Note: the PDK is modified. The flow below ran on ASAP7 with modified .lib files, in which the cells' delays, pin capacitances and power were randomly rescaled. The results are therefore not those of the original ASAP7. The other PDK files (.lef, .gds, wire RC) are unchanged.

**config.mk**
```make
export PLATFORM = asap7
export DESIGN_NAME = fifo_rr_pop_arbiter_flat
export DESIGN_NICKNAME = d
export VERILOG_FILES = /design/src/rtl/fifo_rr_pop_arbiter_pkg.sv /design/src/rtl/fifo_rr_pop_arbiter_if.sv /design/src/rtl/fifo_rr_pop_arbiter_pick.sv /design/src/rtl/fifo_rr_pop_arbiter.sv /design/src/flat_wrapper.sv
export SDC_FILE = /design/constraint.sdc
export NUM_CORES = 1
export LEC_CHECK = 0
export BUFFER_PORTS_ARGS = -buffer_cell BUFx2_ASAP7_75t_R
export CAP_MARGIN = 20
export CORE_ASPECT_RATIO = 0.75
export CORE_MARGIN = 1
export CORE_UTILIZATION = 30
export CORNER = WC
export CTS_CLUSTER_SIZE = 16
export DETAILED_ROUTE_END_ITERATION = 8
export PLACE_DENSITY = 0.65
export SETUP_SLACK_MARGIN = 50.0
export SKIP_CTS_REPAIR_TIMING = 1
export SYNTH_ARGS = -nofsm -noshare
export SYNTH_HDL_FRONTEND = slang
export SYNTH_HIERARCHICAL = 1
export SYNTH_MINIMUM_KEEP_SIZE = 0
export SYNTH_SLANG_ARGS = --single-unit
export WC_NLDM_LIB_FILES = /design/modified/asap7sc7p5t_AO_RVT_SS_nldm_211120.lib /design/modified/asap7sc7p5t_INVBUF_RVT_SS_nldm_220122.lib /design/modified/asap7sc7p5t_OA_RVT_SS_nldm_211120.lib /design/modified/asap7sc7p5t_SIMPLE_RVT_SS_nldm_211120.lib /design/modified/asap7sc7p5t_SEQ_RVT_SS_nldm_220123.lib
```
**constraint.sdc**
```tcl
# times in ps, capacitances in fF
create_clock -name clk -period 630 [get_ports clk]
set_input_delay 0 -clock clk [delete_from_list [all_inputs] [get_ports clk]]
set_output_delay 0 -clock clk [all_outputs]
set_load 2 [all_outputs]
```
**src/rtl/fifo_rr_pop_arbiter_pkg.sv**
```systemverilog
// Shared constants, FSM encoding and in-flight entry type for the
// round-robin pop arbiter.
package fifo_rr_pop_arbiter_pkg;

  localparam int DATA_WIDTH = 10;
  localparam int NUM_SRC    = 4;
  localparam int RD_LAT     = 2;
  localparam int IDX_W      = 2;

  typedef enum logic [1:0] {
    INIT  = 2'd0,
    IDLE  = 2'd1,
    ARB   = 2'd2,
    STALL = 2'd3
  } state_t;

  // One grant travelling through the upstream read latency.
  typedef struct packed {
    logic             valid;
    logic [IDX_W-1:0] idx;
  } flight_t;

endpackage

```
**src/rtl/fifo_rr_pop_arbiter_if.sv**
```systemverilog
// Bus between the arbiter, the four upstream FIFOs and the downstream FIFO.
//
// Handshake: the arbiter pops upstream source i by pulsing pop[i] for one
// cycle, and only when src_empty[i]=0. The word appears on
// src_data[i*DATA_WIDTH +: DATA_WIDTH] RD_LAT cycles later. Downstream,
// push is a one-cycle strobe that qualifies data_out. The downstream FIFO
// does not backpressure per word: it raises dst_almost_full early enough
// to absorb every word still in flight.
interface fifo_rr_pop_arbiter_if;
  import fifo_rr_pop_arbiter_pkg::*;

  logic [NUM_SRC-1:0]            src_empty;
  logic [NUM_SRC*DATA_WIDTH-1:0] src_data;
  logic [NUM_SRC-1:0]            pop;
  logic                          dst_almost_full;
  logic                          dst_full;
  logic                          push;
  logic [DATA_WIDTH-1:0]         data_out;

  modport master (
    input  src_empty, src_data, dst_almost_full, dst_full,
    output pop, push, data_out
  );

  modport slave (
    output src_empty, src_data, dst_almost_full, dst_full,
    input  pop, push, data_out
  );
endinterface

```
**src/rtl/fifo_rr_pop_arbiter_pick.sv**
```systemverilog
// Combinational round-robin pick: first eligible source after rr_ptr, modulo
// NUM_SRC, returned one-hot and as an index.
module fifo_rr_pop_arbiter_pick
  import fifo_rr_pop_arbiter_pkg::*;
(
  input  logic [NUM_SRC-1:0] eligible,
  input  logic [IDX_W-1:0]   rr_ptr,
  output logic [NUM_SRC-1:0] grant,
  output logic [IDX_W-1:0]   grant_idx,
  output logic               grant_valid
);

  logic [IDX_W-1:0] cand;

  // Walk rr_ptr+1 .. rr_ptr+NUM_SRC; IDX_W-bit add wraps because NUM_SRC is 4.
  always_comb begin
    grant       = '0;
    grant_idx   = rr_ptr;
    grant_valid = 1'b0;
    cand        = rr_ptr;
    for (int k = 1; k <= NUM_SRC; k++) begin
      cand = rr_ptr + IDX_W'(k);
      if (!grant_valid && eligible[cand]) begin
        grant_valid = 1'b1;
        grant_idx   = cand;
        grant[cand] = 1'b1;
      end
    end
  end

endmodule

```
**src/rtl/fifo_rr_pop_arbiter.sv**
```systemverilog
// Round-robin pop arbiter: pops four upstream FIFOs, tracks each grant
// through the upstream read latency and pushes the word downstream.
module fifo_rr_pop_arbiter
  import fifo_rr_pop_arbiter_pkg::*;
(
  input  logic                         clk,
  input  logic                         reset,
  input  logic                         enable,
  fifo_rr_pop_arbiter_if.master        bus,
  output logic                         active,
  output logic                         error,
  output state_t                       dbg_state
);

  state_t                    state_q, state_d;
  logic [NUM_SRC-1:0]        pop_q, pop_d;
  logic [IDX_W-1:0]          pop_idx_q, pop_idx_d;
  logic [IDX_W-1:0]          rr_ptr_q, rr_ptr_d;
  flight_t [RD_LAT-1:0]      flight_q, flight_d;
  logic                      push_q, push_d;
  logic [DATA_WIDTH-1:0]     data_out_q, data_out_d;
  logic                      active_q, active_d;
  logic                      error_q, error_d;

  logic [NUM_SRC-1:0]        busy;
  logic [NUM_SRC-1:0]        eligible;
  logic [NUM_SRC-1:0]        grant;
  logic [IDX_W-1:0]          grant_idx;
  logic                      grant_valid;
  logic                      grant_en;
  logic                      flags;

  assign flags = bus.dst_almost_full | bus.dst_full;

  // Sources popped in the last RD_LAT cycles still show stale non-empty flags.
  always_comb begin
    busy = pop_q;
    for (int j = 0; j < RD_LAT - 1; j++) begin
      if (flight_q[j].valid) busy[flight_q[j].idx] = 1'b1;
    end
    eligible = ~bus.src_empty & ~busy;
  end

  fifo_rr_pop_arbiter_pick u_pick (
    .eligible    (eligible),
    .rr_ptr      (rr_ptr_q),
    .grant       (grant),
    .grant_idx   (grant_idx),
    .grant_valid (grant_valid)
  );

  // Next state, grant, in-flight shift and downstream push.
  always_comb begin
    state_d    = state_q;
    pop_d      = '0;
    pop_idx_d  = pop_idx_q;
    rr_ptr_d   = rr_ptr_q;
    flight_d   = '0;
    push_d     = 1'b0;
    data_out_d = data_out_q;
    error_d    = error_q | (push_q & bus.dst_full);

    case (state_q)
      INIT:  state_d = IDLE;
      IDLE:  if (enable && |eligible) state_d = ARB;
      ARB: begin
        if (flags)                          state_d = STALL;
        else if (!enable || !(|eligible))   state_d = IDLE;
      end
      STALL: begin
        if (!flags) state_d = (enable && |eligible) ? ARB : IDLE;
      end
      default: state_d = INIT;
    endcase

    // The registered pop is visible exactly while the FSM sits in ARB, so a
    // grant is issued on every cycle whose next state is ARB.
    grant_en = (state_d == ARB) && !flags && grant_valid;
    if (grant_en) begin
      pop_d     = grant;
      pop_idx_d = grant_idx;
      rr_ptr_d  = grant_idx;
    end

    flight_d[0].valid = |pop_q;
    flight_d[0].idx   = pop_idx_q;
    for (int j = 1; j < RD_LAT; j++) flight_d[j] = flight_q[j-1];
    if (state_q == INIT) flight_d = '0;

    // The upstream word is on src_data now; register it with push.
    if (flight_q[RD_LAT-1].valid) begin
      push_d     = 1'b1;
      data_out_d = bus.src_data[int'(flight_q[RD_LAT-1].idx)*DATA_WIDTH +: DATA_WIDTH];
    end

    active_d = (state_d == ARB);
  end

  // State and output registers; reset discards any in-flight words.
  always_ff @(posedge clk or negedge reset) begin
    if (!reset) begin
      state_q    <= INIT;
      pop_q      <= '0;
      pop_idx_q  <= '0;
      rr_ptr_q   <= IDX_W'(NUM_SRC - 1);
      flight_q   <= '0;
      push_q     <= 1'b0;
      data_out_q <= '0;
      active_q   <= 1'b0;
      error_q    <= 1'b0;
    end else begin
      state_q    <= state_d;
      pop_q      <= pop_d;
      pop_idx_q  <= pop_idx_d;
      rr_ptr_q   <= rr_ptr_d;
      flight_q   <= flight_d;
      push_q     <= push_d;
      data_out_q <= data_out_d;
      active_q   <= active_d;
      error_q    <= error_d;
    end
  end

  assign bus.pop      = pop_q;
  assign bus.push     = push_q;
  assign bus.data_out = data_out_q;
  assign active       = active_q;
  assign error        = error_q;
  assign dbg_state    = state_q;

endmodule

```
**src/flat_wrapper.sv**
```systemverilog
// flat-port wrapper written by rule: the top's interface ports become plain ports
module fifo_rr_pop_arbiter_flat import fifo_rr_pop_arbiter_pkg::*;
  (clk, reset, enable, active, error, dbg_state, bus_src_empty, bus_src_data, bus_dst_almost_full, bus_dst_full, bus_pop, bus_push, bus_data_out);
  fifo_rr_pop_arbiter_if bus_i ();
  input  logic clk;
  input  logic reset;
  input  logic enable;
  output logic active;
  output logic error;
  output state_t dbg_state;
  input wire logic [$bits(bus_i.src_empty)-1:0] bus_src_empty;
  input wire logic [$bits(bus_i.src_data)-1:0] bus_src_data;
  input wire logic [$bits(bus_i.dst_almost_full)-1:0] bus_dst_almost_full;
  input wire logic [$bits(bus_i.dst_full)-1:0] bus_dst_full;
  output wire logic [$bits(bus_i.pop)-1:0] bus_pop;
  output wire logic [$bits(bus_i.push)-1:0] bus_push;
  output wire logic [$bits(bus_i.data_out)-1:0] bus_data_out;
  assign bus_i.src_empty = bus_src_empty;
  assign bus_i.src_data = bus_src_data;
  assign bus_i.dst_almost_full = bus_dst_almost_full;
  assign bus_i.dst_full = bus_dst_full;
  assign bus_pop = bus_i.pop;
  assign bus_push = bus_i.push;
  assign bus_data_out = bus_i.data_out;
  fifo_rr_pop_arbiter u_core (.clk(clk), .reset(reset), .enable(enable), .bus(bus_i), .active(active), .error(error), .dbg_state(dbg_state));
endmodule
```
**asap7_excerpts/config.mk**
```make
# From asap7/config.mk (excerpt)
# A value set with ?= is a default, which the design's own settings replace.
export DONT_USE_CELLS          = *x1p*_ASAP7* *xp*_ASAP7*
export DONT_USE_CELLS          += SDF* ICG*
export MIN_ROUTING_LAYER       ?= M2
export MIN_CLK_ROUTING_LAYER   ?= M4
export MAX_ROUTING_LAYER       ?= M7
```
**asap7_excerpts/tech.lef**
```lef
# From asap7/lef/asap7_tech_1x_201209.lef (excerpt)
LAYER M1
  TYPE ROUTING ;
  DIRECTION VERTICAL ;
  PITCH 0.036 ;
  WIDTH 0.018 ;
END M1
LAYER M2
  TYPE ROUTING ;
  DIRECTION HORIZONTAL ;
  WIDTH 0.018 ;
  PITCH 0.045 0.036 ;
END M2
LAYER M3
  TYPE ROUTING ;
  DIRECTION VERTICAL ;
  PITCH 0.036 ;
  WIDTH 0.018 ;
END M3
LAYER M4
  TYPE ROUTING ;
  DIRECTION HORIZONTAL ;
  PITCH 0.048 ;
  WIDTH 0.024 ;
END M4
LAYER M5
  TYPE ROUTING ;
  DIRECTION VERTICAL ;
  PITCH 0.048 ;
  WIDTH 0.024 ;
END M5
LAYER M6
  TYPE ROUTING ;
  DIRECTION HORIZONTAL ;
  PITCH 0.064 ;
  WIDTH 0.032 ;
END M6
LAYER M7
  TYPE ROUTING ;
  DIRECTION VERTICAL ;
  PITCH 0.064 ;
  WIDTH 0.032 ;
  TYPE ROUTING ;
  DIRECTION VERTICAL ;
END M7
# From asap7/lef/asap7sc7p5t_28_R_1x_220121a.lef (excerpt)
SITE asap7sc7p5t
  CLASS CORE ;
  SIZE 0.054 BY 0.270 ;
END asap7sc7p5t
```
**asap7_excerpts/setRC.tcl**
```tcl
# From asap7/setRC.tcl (excerpt)
# kohm/um and fF/um, for estimates until the routed wires are extracted.
set_layer_rc -layer M2 -resistance 4.62311E-02 -capacitance 1.84542E-01
set_layer_rc -layer M3 -resistance 3.63251E-02 -capacitance 1.53955E-01
set_layer_rc -layer M4 -resistance 2.03083E-02 -capacitance 1.89434E-01
set_layer_rc -layer M5 -resistance 1.93005E-02 -capacitance 1.71593E-01
set_layer_rc -layer M6 -resistance 1.18619E-02 -capacitance 1.76146E-01
set_layer_rc -layer M7 -resistance 1.25311E-02 -capacitance 1.47030E-01
set_wire_rc -signal -resistance 3.23151E-02 -capacitance 1.73323E-01
set_wire_rc -clock -resistance 5.13971E-02 -capacitance 1.44549E-01
```
**asap7_excerpts/modified/cells.lib**
```liberty
/* modified .lib (not the original values) */
/* An excerpt, not the whole library; the values are the modified ones that the flow read. Cells:
   for some kinds of gate, the type with the most total area after synthesis of run 1. Some cells of
   the worst setup path after synthesis of run 1 are included. Delay tables are given for some arcs
   of that path, cut to the rows and columns near its slews and loads. Of an arc's conditions, only
   those that set its delay on the path are kept. Further tables are examples, with their first few
   index points only. Units and nominal conditions, the same in each file, are given once.
   Everything else is left out. */
/* /design/modified/asap7sc7p5t_AO_RVT_SS_nldm_211120.lib (modified) */
library (asap7sc7p5t_AO_RVT_SS_nldm_211120) {
  delay_model : table_lookup;
  capacitive_load_unit (1,ff);
  leakage_power_unit : "1pW";
  time_unit : "1ps";
  voltage_unit : "1V";
  nom_voltage : 0.63;
  lu_table_template (delay_template_7x7_x1) {
    variable_1 : input_net_transition;
    variable_2 : total_output_net_capacitance;
  }
  cell (AO21x1_ASAP7_75t_R) {
    area : 0.08748;
    leakage_power () {
      value : 3015.63;
    }
    pin (Y) {
      direction : output;
      function : "(A1 * A2) + (B)";
    }
    pin (A1) {
      direction : input;
      capacitance : 0.704873;
      rise_capacitance : 0.704873;
      fall_capacitance : 0.694672;
    }
    pin (A2) {
      direction : input;
      capacitance : 0.723705;
      rise_capacitance : 0.723379;
      fall_capacitance : 0.723705;
    }
    pin (B) {
      direction : input;
      capacitance : 0.724923;
      rise_capacitance : 0.719717;
      fall_capacitance : 0.724923;
    }
  }
  cell (AOI21x1_ASAP7_75t_R) {
    area : 0.11664;
    pin (Y) {
      direction : output;
      function : "(!A1 * !B) + (!A2 * !B)";
      timing () {
        related_pin : "B";
        timing_sense : negative_unate;
        timing_type : combinational;
        when : "(A1 * !A2)";
        cell_rise (delay_template_7x7_x1) {
          index_1 ("40, 80, 160");
          index_2 ("2.88, 5.76");
          values ( \
            "46.9476, 68.7999", \
            "60.4102, 84.024", \
            "77.7015, 109.161" \
          );
        }
      }
    }
    pin (A1) {
      direction : input;
      capacitance : 1.41035;
      rise_capacitance : 1.39851;
      fall_capacitance : 1.41035;
    }
    pin (A2) {
      direction : input;
      capacitance : 1.21293;
      rise_capacitance : 1.21293;
      fall_capacitance : 1.20985;
    }
    pin (B) {
      direction : input;
      capacitance : 1.4609;
      rise_capacitance : 1.4609;
      fall_capacitance : 1.45801;
    }
  }
}
/* /design/modified/asap7sc7p5t_INVBUF_RVT_SS_nldm_220122.lib (modified) */
library (asap7sc7p5t_INVBUF_RVT_SS_nldm_211120) {
  lu_table_template (delay_template_7x7_x1) {
    variable_1 : input_net_transition;
    variable_2 : total_output_net_capacitance;
  }
  power_lut_template (power_template_7x7_x1) {
    variable_1 : input_transition_time;
    variable_2 : total_output_net_capacitance;
  }
  cell (BUFx2_ASAP7_75t_R) {
    area : 0.0729;
    leakage_power () {
      value : 2677.98;
    }
    pin (Y) {
      direction : output;
      function : "A";
      timing () {
        related_pin : "A";
        timing_sense : positive_unate;
        timing_type : combinational;
        cell_rise (delay_template_7x7_x1) {
          index_1 ("5, 10, 20");
          index_2 ("1.44, 2.88");
          values ( \
            "29.2885, 35.6458", \
            "31.565, 37.9507", \
            "35.8764, 42.2045" \
          );
        }
      }
    }
    pin (A) {
      direction : input;
      capacitance : 0.65845;
      rise_capacitance : 0.65845;
      fall_capacitance : 0.658288;
    }
  }
  cell (INVx1_ASAP7_75t_R) {
    area : 0.04374;
    leakage_power () {
      value : 1633.53;
    }
    pin (Y) {
      direction : output;
      function : "!A";
      timing () {
        related_pin : "A";
        timing_sense : negative_unate;
        timing_type : combinational;
        cell_fall (delay_template_7x7_x1) {
          index_1 ("20, 40, 80, 160");
          index_2 ("0.72, 1.44, 2.88");
          values ( \
            "16.6516, 21.579, 30.3234", \
            "22.4536, 29.4169, 39.9052", \
            "30.2807, 40.3186, 55.0348", \
            "40.9765, 54.8372, 75.1155" \
          );
        }
      }
      internal_power () {
        related_pin : "A";
        rise_power (power_template_7x7_x1) {
          index_1 ("5, 10, 20");
          index_2 ("0.72, 1.44");
          values ( \
            "0.154364, 0.156747", \
            "0.149952, 0.153348", \
            "0.144895, 0.147244" \
          );
        }
      }
    }
    pin (A) {
      direction : input;
      capacitance : 0.601917;
      rise_capacitance : 0.601917;
      fall_capacitance : 0.601236;
    }
  }
}
/* /design/modified/asap7sc7p5t_OA_RVT_SS_nldm_211120.lib (modified) */
library (asap7sc7p5t_OA_RVT_SS_nldm_211120) {
  lu_table_template (delay_template_7x7_x1) {
    variable_1 : input_net_transition;
    variable_2 : total_output_net_capacitance;
  }
  power_lut_template (power_template_7x7_x1) {
    variable_1 : input_transition_time;
    variable_2 : total_output_net_capacitance;
  }
  cell (OA211x2_ASAP7_75t_R) {
    area : 0.11664;
    leakage_power () {
      value : 4871.04;
    }
    pin (Y) {
      direction : output;
      function : "(A1 * B * C) + (A2 * B * C)";
      internal_power () {
        related_pin : "C";
        when : "(!A1 * A2 * B)";
        rise_power (power_template_7x7_x1) {
          index_1 ("5, 10, 20");
          index_2 ("1.44, 2.88");
          values ( \
            "0.173045, 0.17758", \
            "0.172231, 0.176779", \
            "0.170798, 0.175708" \
          );
        }
      }
    }
    pin (A1) {
      direction : input;
      capacitance : 0.438942;
      rise_capacitance : 0.436552;
      fall_capacitance : 0.438942;
    }
    pin (A2) {
      direction : input;
      capacitance : 0.466961;
      rise_capacitance : 0.466961;
      fall_capacitance : 0.466524;
    }
    pin (B) {
      direction : input;
      capacitance : 0.353994;
      rise_capacitance : 0.353994;
      fall_capacitance : 0.349137;
    }
    pin (C) {
      direction : input;
      capacitance : 0.363901;
      rise_capacitance : 0.363901;
      fall_capacitance : 0.357221;
    }
  }
  cell (OA21x2_ASAP7_75t_R) {
    area : 0.10206;
    pin (Y) {
      direction : output;
      function : "(A1 * B) + (A2 * B)";
      timing () {
        related_pin : "A2";
        timing_sense : positive_unate;
        timing_type : combinational;
        cell_rise (delay_template_7x7_x1) {
          index_1 ("80, 160");
          index_2 ("1.44, 2.88, 5.76");
          values ( \
            "50.0054, 55.7706, 65.9529", \
            "63.3963, 69.2445, 79.7182" \
          );
        }
      }
    }
    pin (A1) {
      direction : input;
      capacitance : 0.497615;
      rise_capacitance : 0.493081;
      fall_capacitance : 0.497615;
    }
    pin (A2) {
      direction : input;
      capacitance : 0.526636;
      rise_capacitance : 0.526636;
      fall_capacitance : 0.525881;
    }
    pin (B) {
      direction : input;
      capacitance : 0.51566;
      rise_capacitance : 0.51566;
      fall_capacitance : 0.509781;
    }
  }
}
/* /design/modified/asap7sc7p5t_SIMPLE_RVT_SS_nldm_211120.lib (modified) */
library (asap7sc7p5t_SIMPLE_RVT_SS_nldm_211120) {
  lu_table_template (delay_template_7x7_x1) {
    variable_1 : input_net_transition;
    variable_2 : total_output_net_capacitance;
  }
  cell (AND2x2_ASAP7_75t_R) {
    area : 0.08748;
    leakage_power () {
      value : 4291.07;
    }
    pin (Y) {
      direction : output;
      function : "(A * B)";
      timing () {
        related_pin : "A";
        timing_sense : positive_unate;
        timing_type : combinational;
        cell_rise (delay_template_7x7_x1) {
          index_1 ("40, 80");
          index_2 ("1.44, 2.88, 5.76");
          values ( \
            "38.7407, 44.5542, 54.9568", \
            "46.5695, 52.6458, 63.2368" \
          );
        }
      }
    }
    pin (A) {
      direction : input;
      capacitance : 0.510145;
      rise_capacitance : 0.510145;
      fall_capacitance : 0.498356;
    }
    pin (B) {
      direction : input;
      capacitance : 0.559042;
      rise_capacitance : 0.558472;
      fall_capacitance : 0.559042;
    }
  }
  cell (NAND2x1_ASAP7_75t_R) {
    area : 0.08748;
    leakage_power () {
      value : 2355.97;
    }
    pin (Y) {
      direction : output;
      function : "(!A) + (!B)";
      timing () {
        related_pin : "B";
        timing_sense : negative_unate;
        timing_type : combinational;
        cell_rise (delay_template_7x7_x1) {
          index_1 ("40, 80");
          index_2 ("0.72, 1.44");
          values ( \
            "24.4918, 31.151", \
            "32.6195, 41.6709" \
          );
        }
      }
    }
    pin (A) {
      direction : input;
      capacitance : 0.91565;
      rise_capacitance : 0.91565;
      fall_capacitance : 0.883496;
    }
    pin (B) {
      direction : input;
      capacitance : 0.9152;
      rise_capacitance : 0.915108;
      fall_capacitance : 0.9152;
    }
  }
  cell (NOR2x1_ASAP7_75t_R) {
    area : 0.08748;
    leakage_power () {
      value : 1487.78;
    }
    pin (Y) {
      direction : output;
      function : "(!A * !B)";
      timing () {
        related_pin : "B";
        timing_sense : negative_unate;
        timing_type : combinational;
        cell_rise (delay_template_7x7_x1) {
          index_1 ("40, 80");
          index_2 ("1.44, 2.88");
          values ( \
            "38.6811, 53.2228", \
            "48.6613, 68.3453" \
          );
        }
      }
    }
    pin (A) {
      direction : input;
      capacitance : 0.864989;
      rise_capacitance : 0.840045;
      fall_capacitance : 0.864989;
    }
    pin (B) {
      direction : input;
      capacitance : 0.879202;
      rise_capacitance : 0.879202;
      fall_capacitance : 0.877617;
    }
  }
  cell (OR3x1_ASAP7_75t_R) {
    area : 0.08748;
    leakage_power () {
      value : 1622.35;
    }
    pin (Y) {
      direction : output;
      function : "(A) + (B) + (C)";
    }
    pin (A) {
      direction : input;
      capacitance : 0.532704;
      rise_capacitance : 0.532704;
      fall_capacitance : 0.531986;
    }
    pin (B) {
      direction : input;
      capacitance : 0.495576;
      rise_capacitance : 0.48918;
      fall_capacitance : 0.495576;
    }
    pin (C) {
      direction : input;
      capacitance : 0.496081;
      rise_capacitance : 0.487415;
      fall_capacitance : 0.496081;
    }
  }
  cell (OR4x1_ASAP7_75t_R) {
    area : 0.10206;
    pin (Y) {
      direction : output;
      function : "(A) + (B) + (C) + (D)";
      timing () {
        related_pin : "B";
        timing_sense : positive_unate;
        timing_type : combinational;
        cell_fall (delay_template_7x7_x1) {
          index_1 ("10, 20, 40");
          index_2 ("2.88, 5.76");
          values ( \
            "62.3646, 77.0804", \
            "63.9398, 78.651", \
            "67.4707, 82.2013" \
          );
        }
      }
    }
    pin (A) {
      direction : input;
      capacitance : 0.537368;
      rise_capacitance : 0.537368;
      fall_capacitance : 0.534635;
    }
    pin (B) {
      direction : input;
      capacitance : 0.494584;
      rise_capacitance : 0.488377;
      fall_capacitance : 0.494584;
    }
    pin (C) {
      direction : input;
      capacitance : 0.490677;
      rise_capacitance : 0.483009;
      fall_capacitance : 0.490677;
    }
    pin (D) {
      direction : input;
      capacitance : 0.509198;
      rise_capacitance : 0.499832;
      fall_capacitance : 0.509198;
    }
  }
  cell (TIEHIx1_ASAP7_75t_R) {
    area : 0.04374;
    leakage_power () {
      value : 2.14419;
    }
    pin (H) {
      direction : output;
      function : "1";
    }
  }
}
/* /design/modified/asap7sc7p5t_SEQ_RVT_SS_nldm_220123.lib (modified) */
library (asap7sc7p5t_SEQ_RVT_SS_nldm_220123) {
  lu_table_template (delay_template_7x7) {
    variable_1 : input_net_transition;
    variable_2 : total_output_net_capacitance;
  }
  power_lut_template (passive_power_template_7x1) {
    variable_1 : input_transition_time;
  }
  cell (DFFASRHQNx1_ASAP7_75t_R) {
    area : 0.37908;
    leakage_power () {
      value : 8729.57;
    }
    pin (QN) {
      direction : output;
      function : "IQN";
      timing () {
        related_pin : "CLK";
        timing_sense : non_unate;
        timing_type : rising_edge;
        cell_rise (delay_template_7x7) {
          index_1 ("5, 10");
          index_2 ("0.72, 1.44, 2.88");
          values ( \
            "84.4604, 93.5669, 108.667", \
            "86.5235, 95.6464, 110.742" \
          );
        }
      }
    }
    pin (CLK) {
      direction : input;
      capacitance : 0.499079;
      rise_capacitance : 0.499079;
      fall_capacitance : 0.498405;
      internal_power () {
        when : "(!D * !RESETN * !SETN * !QN)";
        rise_power (passive_power_template_7x1) {
          index_1 ("5, 10");
          values ( \
            "0.335383, 0.3329" \
          );
        }
      }
    }
    pin (D) {
      direction : input;
      capacitance : 0.606983;
      rise_capacitance : 0.606983;
      fall_capacitance : 0.599947;
    }
    pin (RESETN) {
      direction : input;
      capacitance : 0.809629;
      rise_capacitance : 0.809629;
      fall_capacitance : 0.806226;
    }
    pin (SETN) {
      direction : input;
      capacitance : 1.18037;
      rise_capacitance : 1.18037;
      fall_capacitance : 1.17978;
    }
    ff (IQN,IQNN) {
      clear : "!SETN";
      clocked_on : "CLK";
      next_state : "!D";
      preset : "!RESETN";
    }
  }
}
```
# results with the modified .lib
Use of the excerpt's cells after synthesis of run 1
{"lib_cell": "DFFASRHQNx1", "count": 29, "area_um2": 10.993}
{"lib_cell": "OA211x2", "count": 24, "area_um2": 2.799}
{"lib_cell": "INVx1", "count": 56, "area_um2": 2.449}
{"lib_cell": "NAND2x1", "count": 22, "area_um2": 1.925}
{"lib_cell": "OR3x1", "count": 12, "area_um2": 1.050}
{"lib_cell": "NOR2x1", "count": 11, "area_um2": 0.962}
{"lib_cell": "AND2x2", "count": 10, "area_um2": 0.875}
{"lib_cell": "AO21x1", "count": 8, "area_um2": 0.700}
{"lib_cell": "OA21x2", "count": 6, "area_um2": 0.612}
{"lib_cell": "BUFx2", "count": 8, "area_um2": 0.583}
{"lib_cell": "AOI21x1", "count": 4, "area_um2": 0.467}
{"lib_cell": "OR4x1", "count": 1, "area_um2": 0.102}
{"lib_cell": "TIEHIx1", "count": 1, "area_um2": 0.044}
{"lib_cell": "other types (14)", "count": 29, "area_um2": 3.660}
{"lib_cell": "all cells", "count": 221, "area_um2": 27.221}

Cell delays on the worst setup path before layout of run 1
No wires, ideal clock.
{"block": "synth_launch", "path_kind": "register to register", "launch_clk_at_ps": 0.0}
{"lib_cell": "DFFASRHQNx1", "pins": "CLK to QN", "edges": "rise to rise", "input_transition_ps": 0.0, "output_load_fF": 1.18, "cell_delay_ps": 88.2, "t_out_ps": 88.2}
{"lib_cell": "INVx1", "pins": "A to Y", "edges": "rise to fall", "input_transition_ps": 41.9, "output_load_fF": 2.88, "cell_delay_ps": 40.6, "t_out_ps": 128.8}
{"lib_cell": "NOR2x1", "pins": "B to Y", "edges": "fall to rise", "input_transition_ps": 46.0, "output_load_fF": 1.91, "cell_delay_ps": 45.2, "t_out_ps": 174.0}
{"lib_cell": "AND2x2", "pins": "A to Y", "edges": "rise to rise", "input_transition_ps": 59.5, "output_load_fF": 5.56, "cell_delay_ps": 58.3, "t_out_ps": 232.3}
{"lib_cell": "NOR2x1", "pins": "B to Y", "edges": "rise to fall", "input_transition_ps": 49.2, "output_load_fF": 2.68, "cell_delay_ps": 51.2, "t_out_ps": 283.5}
{"lib_cell": "NAND2x1", "pins": "B to Y", "edges": "fall to rise", "input_transition_ps": 54.3, "output_load_fF": 0.60, "cell_delay_ps": 26.2, "t_out_ps": 309.6}
{"lib_cell": "INVx1", "pins": "A to Y", "edges": "rise to fall", "input_transition_ps": 32.4, "output_load_fF": 0.49, "cell_delay_ps": 18.3, "t_out_ps": 327.9}
{"lib_cell": "OR4x1", "pins": "B to Y", "edges": "fall to fall", "input_transition_ps": 17.6, "output_load_fF": 3.56, "cell_delay_ps": 67.1, "t_out_ps": 395.0}
{"lib_cell": "AOI21x1", "pins": "B to Y", "edges": "fall to rise", "input_transition_ps": 44.5, "output_load_fF": 4.34, "cell_delay_ps": 59.7, "t_out_ps": 454.6}
{"lib_cell": "OA21x2", "pins": "A2 to Y", "edges": "rise to rise", "input_transition_ps": 92.3, "output_load_fF": 0.61, "cell_delay_ps": 48.7, "t_out_ps": 503.4}
{"block": "synth_capture", "t_arrival_ps": 503.4, "required_ps": 590.5, "slack_ps": 87.1}

# results with the modified .lib
==> results.rst, run 1 <==
.. list-table::
   :header-rows: 1

   * - Metric
     - Value
   * - Data required time at the worst endpoint
     - 700 ps
   * - Die Span X
     - 13.00 µm
   * - Crit-path max cell delay
     - 121 ps
   * - Clock buffer count from CTS
     - 5
   * - Routed length per placed instance
     - 1.487 µm
   * - Number of failing hold endpoints at the final stage
     - 0
   * - Tightest slew margin relative to the limit
     - 0.2739
   * - Floorplan die area
     - 133.2 µm²
   * - Sequential fraction of the synthesis area
     - 0.4039
   * - Rows
     - 30
   * - Slowest-stage cell, CP
     - DFFASRHQNx1_ASAP7_75t_R
   * - Worst path buffer plus inverter count
     - 1
   * - Final Max Tran Viols
     - 0
   * - Residual overflow from global routing
     - 0
   * - Clock root buffer master
     - BUFx4_ASAP7_75t_R
   * - Layout area overhead
     - 41.40%
   * - Routed Wire Length
     - 620 µm
   * - Critical path start-end classification
     - register to register
   * - TritonRoute pass-1 iters
     - 4
   * - Number of global-route vias before repair
     - 2034
   * - Period minus WS final
     - 550.7 ps
   * - Input/output buffers
     - 67
   * - Dominant cell type by area after synthesis
     - DFFASRHQNx1_ASAP7_75t_R
   * - Commonest non-fill, non-tap cell in the layout
     - BUFx2_ASAP7_75t_R
   * - Static leakage
     - 0.6890 µW
   * - Standard cell core area
     - 88.79 µm²
   * - Layout cell share with drive strength beyond 1
     - 0.4734
   * - Family of cells with the greatest summed delay on the critical path
     - simple AND/OR/NAND/NOR gates
   * - CP endpoint kind
     - register
   * - Longest Clk Path Bufs
     - 2
   * - Last weighted congestion value of the routability-driven placer
     - 0.5459
   * - Number of vias per cell
     - 5.635
   * - Die H
     - 10.25 µm
   * - Synthesized area
     - 27.22 µm²
   * - Num ports
     - 68
   * - Hold Startpoint
     - bus_src_data[11]
   * - Top fanout value on the critical path
     - 8
   * - Critical path cell sequence
     - OR2x2, OA211x2, NOR2x2, NAND2x1, INVx1, OR4x1, AOI21x1, AND2x2
   * - Hold_ws
     - 1.684 ps
   * - GR Util All Layers
     - 0.05674
   * - Total power divided by cell area
     - 7663 nW/µm²
   * - Number of setup violations in the final report
     - 0
   * - Flip-flop and latch count after synthesis
     - 29
   * - Final core utilization
     - 0.4335
   * - Max-cap violations
     - 0
   * - Total via count after detailed routing
     - 2350
   * - CP startpoint kind
     - register
   * - Number of cells traversed by the worst hold path
     - 6
   * - Setup repair after global routing missed its margin
     - no
   * - H-Tree Level Count
     - 2
   * - Worst reg2reg endpoint
     - u_core/bus.pop[3]
   * - Most frequent cells in the layout
     - 110 x BUFx2_ASAP7_75t_R, 56 x INVx1_ASAP7_75t_R, 29 x DFFASRHQNx1_ASAP7_75t_R, 29 x TIEHIx1_ASAP7_75t_R, 24 x OA211x2_ASAP7_75t_R
   * - Reg2reg setup slack
     - 79 ps
   * - Worst Max-Slew Pin Slew
     - 232.4 ps
   * - Source of the worst register-to-register timing path
     - u_core/flight_q[2]
   * - Area after DPL
     - 34.25 µm²
   * - Post-DP HPWL
     - 484.2 µm
   * - Ys Warns
     - 34
   * - Global-route wire length before repair
     - 931 µm
   * - Hold Crit Endpoint
     - u_core/bus.data_out[1]
   * - Data arrival at the endpoint of the critical path
     - 621 ps
   * - Number of library cell types mapped by synthesis
     - 27
   * - Antenna diode instance count
     - 0
   * - Share of the synthesized area in the top cell type
     - 0.4039
   * - Maximum vdd ir drop
     - 4.006 mV
   * - Highest Clock Rate
     - 1.816 GHz
   * - Clock-pin slew of the registers on the worst-case setup and hold paths
     - 39 ps
   * - Residual DRC
     - 0
   * - Setup TNS
     - 0 ps
   * - CTS tree
     - done
   * - Tcrit/Tclk final
     - 0.8742
   * - Sinks on the clock net
     - 29
   * - Leading post-synthesis cells by cell area
     - DFFASRHQNx1_ASAP7_75t_R 40%, OA211x2_ASAP7_75t_R 10%, INVx1_ASAP7_75t_R 9.0%
   * - Starting utilization of the core area
     - 0.3066
   * - Clock latency on the worst-skew pair
     - 101 ps
   * - Final-stage net count
     - 405
   * - Largest net degree at the start of global routing
     - 41
   * - Outcome
     - finished clean
   * - Number of design-rule violations left by the first detailed-router iteration
     - 42
   * - FF-to-FF path depth
     - 8
   * - Worst clock skew
     - 7.532 ps
   * - Cell area after layout
     - 38.49 µm²
   * - Count of mapped cells out of synthesis
     - 221
   * - Classification of the worst-slack hold path
     - primary input to register
   * - Final Total Pwr
     - 295.0 µW
   * - Mapped Avg Cell Area
     - 0.1232 µm²
   * - Post-detailed-route count of antenna-violating nets
     - 0
kinds of logic (layout without fill, tap and decap cells):
group | after synthesis | after routing | synth area share
AOI/OAI and AO/OA | 62 | 62 | 0.2662
buffers and inverters | 69 | 177 | 0.1323
other | 1 | 29 | 0.001607
and+or+nand+nor | 60 | 60 | 0.1960
DFF | 29 | 29 | 0.4039
state kept, by name (all words and copies together) (netlist names):
| register | cells |
|---|---|
| u_core/dbg_state | 2 |
| u_core/active | 1 |
| u_core/bus.push | 1 |
| u_core/pop_idx_q | 2 |
| u_core/flight_q | 6 |
| u_core/error | 1 |
| u_core/rr_ptr_q | 2 |
| u_core/bus.data_out | 10 |
| u_core/bus.pop | 4 |
area by class of cell:
type / instances / area, µm²
clock buffer: 7 / 0.9185
clock inverter: 1 / 0.08748
fill: 459 / 50.30
inverter: 58 / 2.610
multi-input combinational: 122 / 12.76
sequential: 29 / 10.99
tap: 60 / 1.750
tie: 29 / 1.268
timing repair buffer: 111 / 8.106
metrics by stage:
stage | setup WS, ps | std cells
detailed placement | 59.52 | 367
global route | 62.84 | 417
CTS | 54.03 | 375
finish | 79.25 | 417
floorplan | 87.13 | 249
global placement | 65.81 | 367
metal layers:
layer | wire [µm] | global-route usage | vias up
M7 | 0 | 0 | -
M6 | 0 | 0 | 0
M5 | 50 | 0.03759 | 2
M4 | 63 | 0.02114 | 56
M3 | 266 | 0.08769 | 134
M2 | 240 | 0.1370 | 1213
M1 | - | - | 945
worst register-to-register path, stage by stage (launching register included):
cell and delay (ps):
DFFASRHQNx1_ASAP7_75t_R 121, OR2x2_ASAP7_75t_R 38, OA211x2_ASAP7_75t_R 61, NOR2x2_ASAP7_75t_R 54, NAND2x1_ASAP7_75t_R 33, INVx1_ASAP7_75t_R 19
OR4x1_ASAP7_75t_R 68, AOI21x1_ASAP7_75t_R 73, AND2x2_ASAP7_75t_R 54
cell usage after synthesis:
library cell	n
DFFASRHQNx1_ASAP7_75t_R	29
INVx3_ASAP7_75t_R	1
AO211x2_ASAP7_75t_R	2
INVx4_ASAP7_75t_R	1
BUFx2_ASAP7_75t_R	8
BUFx4f_ASAP7_75t_R	1
OA21x2_ASAP7_75t_R	6
NAND2x1_ASAP7_75t_R	22
OR2x2_ASAP7_75t_R	2
NAND2x2_ASAP7_75t_R	1
BUFx6f_ASAP7_75t_R	2
OR3x1_ASAP7_75t_R	12
AOI211x1_ASAP7_75t_R	1
AO32x1_ASAP7_75t_R	2
AO21x2_ASAP7_75t_R	1
OAI22x1_ASAP7_75t_R	1
TIEHIx1_ASAP7_75t_R	1
NOR2x1_ASAP7_75t_R	11
AND4x1_ASAP7_75t_R	1
OAI21x1_ASAP7_75t_R	11
AO21x1_ASAP7_75t_R	8
OR4x1_ASAP7_75t_R	1
AO22x1_ASAP7_75t_R	2
OA211x2_ASAP7_75t_R	24
AND2x2_ASAP7_75t_R	10
INVx1_ASAP7_75t_R	56
AOI21x1_ASAP7_75t_R	4
report_power, final:
part           leakage [µW]  internal (µW)  switching (µW)
combinational         0.513           80.4            53.4
clock                0.0270           39.4            17.9
sequential            0.149           92.1            11.2
total                 0.689            212            82.4
worst max path at each step:
| stage | cells after the start | slack (ps) | start | end |
|---|---|---|---|---|
| CTS | 9 | 54 | u_core/flight_q[1] | u_core/bus.pop[3] |
| global placement | 9 | 66 | u_core/flight_q[1] | u_core/rr_ptr_q[1] |
| floorplan | 9 | 87 | u_core/bus.pop[1] | u_core/rr_ptr_q[1] |
| finish | 8 | 79 | u_core/flight_q[2] | u_core/bus.pop[3] |
| global route | 8 | 63 | u_core/flight_q[0] | u_core/bus.pop[3] |
| detailed placement | 9 | 60 | u_core/flight_q[1] | u_core/bus.pop[3] |
No activity file was read; power rests on OpenSTA's default activity.
==> inputs of run 2 (changes only) <==
--- a/config.mk
+++ b/config.mk
@@ -7,15 +7,18 @@
 export LEC_CHECK = 0
 export BUFFER_PORTS_ARGS = -buffer_cell BUFx2_ASAP7_75t_R
 export CAP_MARGIN = 20
+export CELL_PAD_IN_SITES_DETAIL_PLACEMENT = 2
+export CELL_PAD_IN_SITES_GLOBAL_PLACEMENT = 2
 export CORE_ASPECT_RATIO = 0.75
 export CORE_MARGIN = 1
 export CORE_UTILIZATION = 30
 export CORNER = WC
 export CTS_CLUSTER_SIZE = 16
 export DETAILED_ROUTE_END_ITERATION = 8
-export PLACE_DENSITY = 0.65
+export PLACE_DENSITY = 0.9
 export SETUP_SLACK_MARGIN = 50.0
 export SKIP_CTS_REPAIR_TIMING = 1
+export SLEW_MARGIN = 20
 export SYNTH_ARGS = -nofsm -noshare
 export SYNTH_HDL_FRONTEND = slang
 export SYNTH_HIERARCHICAL = 1
# results with the modified .lib
==> results.rst, run 2 (synthesized netlist as in run 1, its figures left out) <==
.. list-table::
   :header-rows: 1

   * - Metric
     - Value
   * - Antenna diode instance count
     - 0 (unchanged)
   * - Total power divided by cell area
     - 7681 nW/µm² (+0.24%)
   * - Max FFs per register
     - 10 (unchanged)
   * - Number of failing hold endpoints at the final stage
     - 0 (unchanged)
   * - Highest Clock Rate
     - 1.780 GHz (-2.0%)
   * - Final-stage net count
     - 404 (-0.25%)
   * - CP startpoint kind
     - register
   * - Area after DPL
     - 34.47 µm² (+0.64%)
   * - Standard cell core area
     - 88.79 µm² (unchanged)
   * - Global-route wire length before repair
     - 1082 µm (+16%)
   * - Clock root buffer master
     - BUFx4_ASAP7_75t_R
   * - Clock latency on the worst-skew pair
     - 100 ps (about the same)
   * - Starting utilization of the core area
     - 0.3066 (unchanged)
   * - Number of cells traversed by the worst hold path
     - 6 (unchanged)
   * - Max-cap violations
     - 0 (unchanged)
   * - Classification of the worst-slack hold path
     - primary input to register
   * - Highest metal layer used by the detailed router
     - M5
   * - CTS tree
     - done
   * - Final Max Tran Viols
     - 0 (unchanged)
   * - H-Tree Level Count
     - 2 (unchanged)
   * - Post-detailed-route count of antenna-violating nets
     - 0 (unchanged)
   * - Tcrit/Tclk final
     - 0.8919 (+0.01769)
   * - Data required time at the worst endpoint
     - 700 ps (about the same)
   * - Worst Max-Slew Pin Slew
     - 236.0 ps (+3.654 ps)
   * - Number of global-route vias before repair
     - 2410 (+18%)
   * - Floorplan die area
     - 133.2 µm² (unchanged)
   * - Period minus WS final
     - 561.9 ps (+11.14 ps)
   * - Wire length on M3
     - 401 µm (+51%)
   * - Number of vias per cell
     - 5.909 (+4.8%)
   * - Setup TNS
     - 0 ps (unchanged)
   * - Most frequent cells in the layout
     - 107 x BUFx2_ASAP7_75t_R, 56 x INVx1_ASAP7_75t_R, 29 x DFFASRHQNx1_ASAP7_75t_R, 29 x TIEHIx1_ASAP7_75t_R, 24 x OA211x2_ASAP7_75t_R
   * - Outcome
     - finished clean
   * - Number of setup violations in the final report
     - 0 (unchanged)
   * - Rows
     - 30 (unchanged)
   * - Input/output buffers
     - 67 (unchanged)
   * - Residual overflow from global routing
     - 0 (unchanged)
   * - Top fanout value on the critical path
     - 8 (unchanged)
   * - Commonest non-fill, non-tap cell in the layout
     - BUFx2_ASAP7_75t_R
   * - CP endpoint kind
     - register
   * - Routed wl M4
     - 43 µm (-32%)
   * - Critical path start-end classification
     - register to register
   * - Setup repair after global routing missed its margin
     - no
   * - Post-layout worst setup margin
     - 68.11 ps (-11.14 ps)
   * - Residual DRC
     - 0 (unchanged)
   * - FF-to-FF path depth
     - 9 (+1)
   * - Layout area overhead
     - 41.67%
   * - Largest net degree at the start of global routing
     - 41 (unchanged)
   * - Final core utilization
     - 0.4343 (+0.0008210)
   * - Num ports
     - 68 (unchanged)
   * - Worst clock skew
     - 6.986 ps (-0.5459 ps)
   * - Post-placement setup slack
     - 48.93 ps (-10.59 ps)
   * - TritonRoute pass-1 iters
     - 3 (-1)
   * - Die H
     - 10.25 µm (unchanged)
   * - Static leakage
     - 0.6917 µW (+0.40%)
   * - Total via count after detailed routing
     - 2458 (+4.6%)
   * - Last weighted congestion value of the routability-driven placer
     - 0.5827 (+6.7%)
   * - Clock-pin slew of the registers on the worst-case setup and hold paths
     - 40 ps (about the same)
   * - Routed length per placed instance
     - 1.933 µm (+30%)
   * - Layout cell share with drive strength beyond 1
     - 0.4719 (-0.001479)
   * - Die Span X
     - 13.00 µm (unchanged)
   * - GR Util All Layers
     - 0.06557 (+0.008826)
   * - Sinks on the clock net
     - 29 (unchanged)
   * - Longest Clk Path Bufs
     - 2 (unchanged)
   * - Routed Wire Length
     - 804 µm (+30%)
   * - DRT M2 WL
     - 302 µm (+26%)
   * - Post-DP HPWL
     - 573 µm (+18%)
   * - Fillers
     - 622 (+36%)
   * - Data arrival at the endpoint of the critical path
     - 632 ps (+11 ps)
   * - Number of design-rule violations left by the first detailed-router iteration
     - 50 (+19%)
   * - Tightest slew margin relative to the limit
     - 0.2625 (-0.01142)
   * - Clock buffer count from CTS
     - 5 (unchanged)
   * - Cell area after layout
     - 38.56 µm² (+0.19%)
   * - Maximum vdd ir drop
     - 3.459 mV (-14%)
==> run 2: where the power goes <==
group,internal [µW],switching (µW)
logic,78.9,56.0
registers,92.1,11.6
clock network,39.4,17.6
total,210,85.2
==> run 2: path summary, 6_finish.rpt <==
path                                                to  slack, ps                    from
worst max-delay path                 u_core/bus.pop[2]         68      u_core/flight_q[1]
worst min-delay path            u_core/bus.data_out[7]          2         bus_src_data[7]
worst max register to register       u_core/bus.pop[2]         68      u_core/flight_q[1]
worst min register to register  u_core/bus.data_out[6]         90  u_core/bus.data_out[6]
max in group asynchronous       u_core/bus.data_out[7]        453                   reset
min in group asynchronous       u_core/bus.data_out[1]         20                   reset
==> run 2: layout make-up <==
| cell class | count | area, µm² | area share |
|---|---|---|---|
| Clock buffer | 7 | 0.9185 | 0.02382 |
| Clock inverter | 1 | 0.08748 | 0.002268 |
| Inverter | 58 | 2.610 | 0.06767 |
| Multi-Input combinational cell | 122 | 12.76 | 0.3308 |
| Sequential cell | 29 | 10.99 | 0.2851 |
| Tap cell | 60 | 1.750 | 0.04537 |
| Tie cell | 29 | 1.268 | 0.03289 |
| Timing Repair Buffer | 110 | 8.179 | 0.2121 |
==> run 2: through the flow <==
step	std cells	power (µW)	hold WS, ps
CTS	376	279.3	-102.4
floorplan	249	195.6	-47.98
finish	416	296.2	1.645
detailed placement	368	223.4	15.36
global placement	366	220.8	53.43
global route	416	304.9	3.043
==> run 2: critical path: stages, from the launching register on <==
cell,delay [ps]
DFFASRHQNx1_ASAP7_75t_R,125
INVx1_ASAP7_75t_R,41
OR3x1_ASAP7_75t_R,39
AND2x4_ASAP7_75t_R,47
NOR2x2_ASAP7_75t_R,38
NAND2x1_ASAP7_75t_R,25
INVx1_ASAP7_75t_R,20
OR4x1_ASAP7_75t_R,70
AOI21x1_ASAP7_75t_R,73
AND2x2_ASAP7_75t_R,53
==> run 2: metal layers <==
| layer | track usage | vias up |
|---|---|---|
| M6 | 0 | 0 |
| M7 | 0 | - |
| M2 | 0.1350 | 1339 |
| M3 | 0.1279 | 115 |
| M4 | 0.01781 | 61 |
| M1 | - | 943 |
| M5 | 0.04180 | 0 |
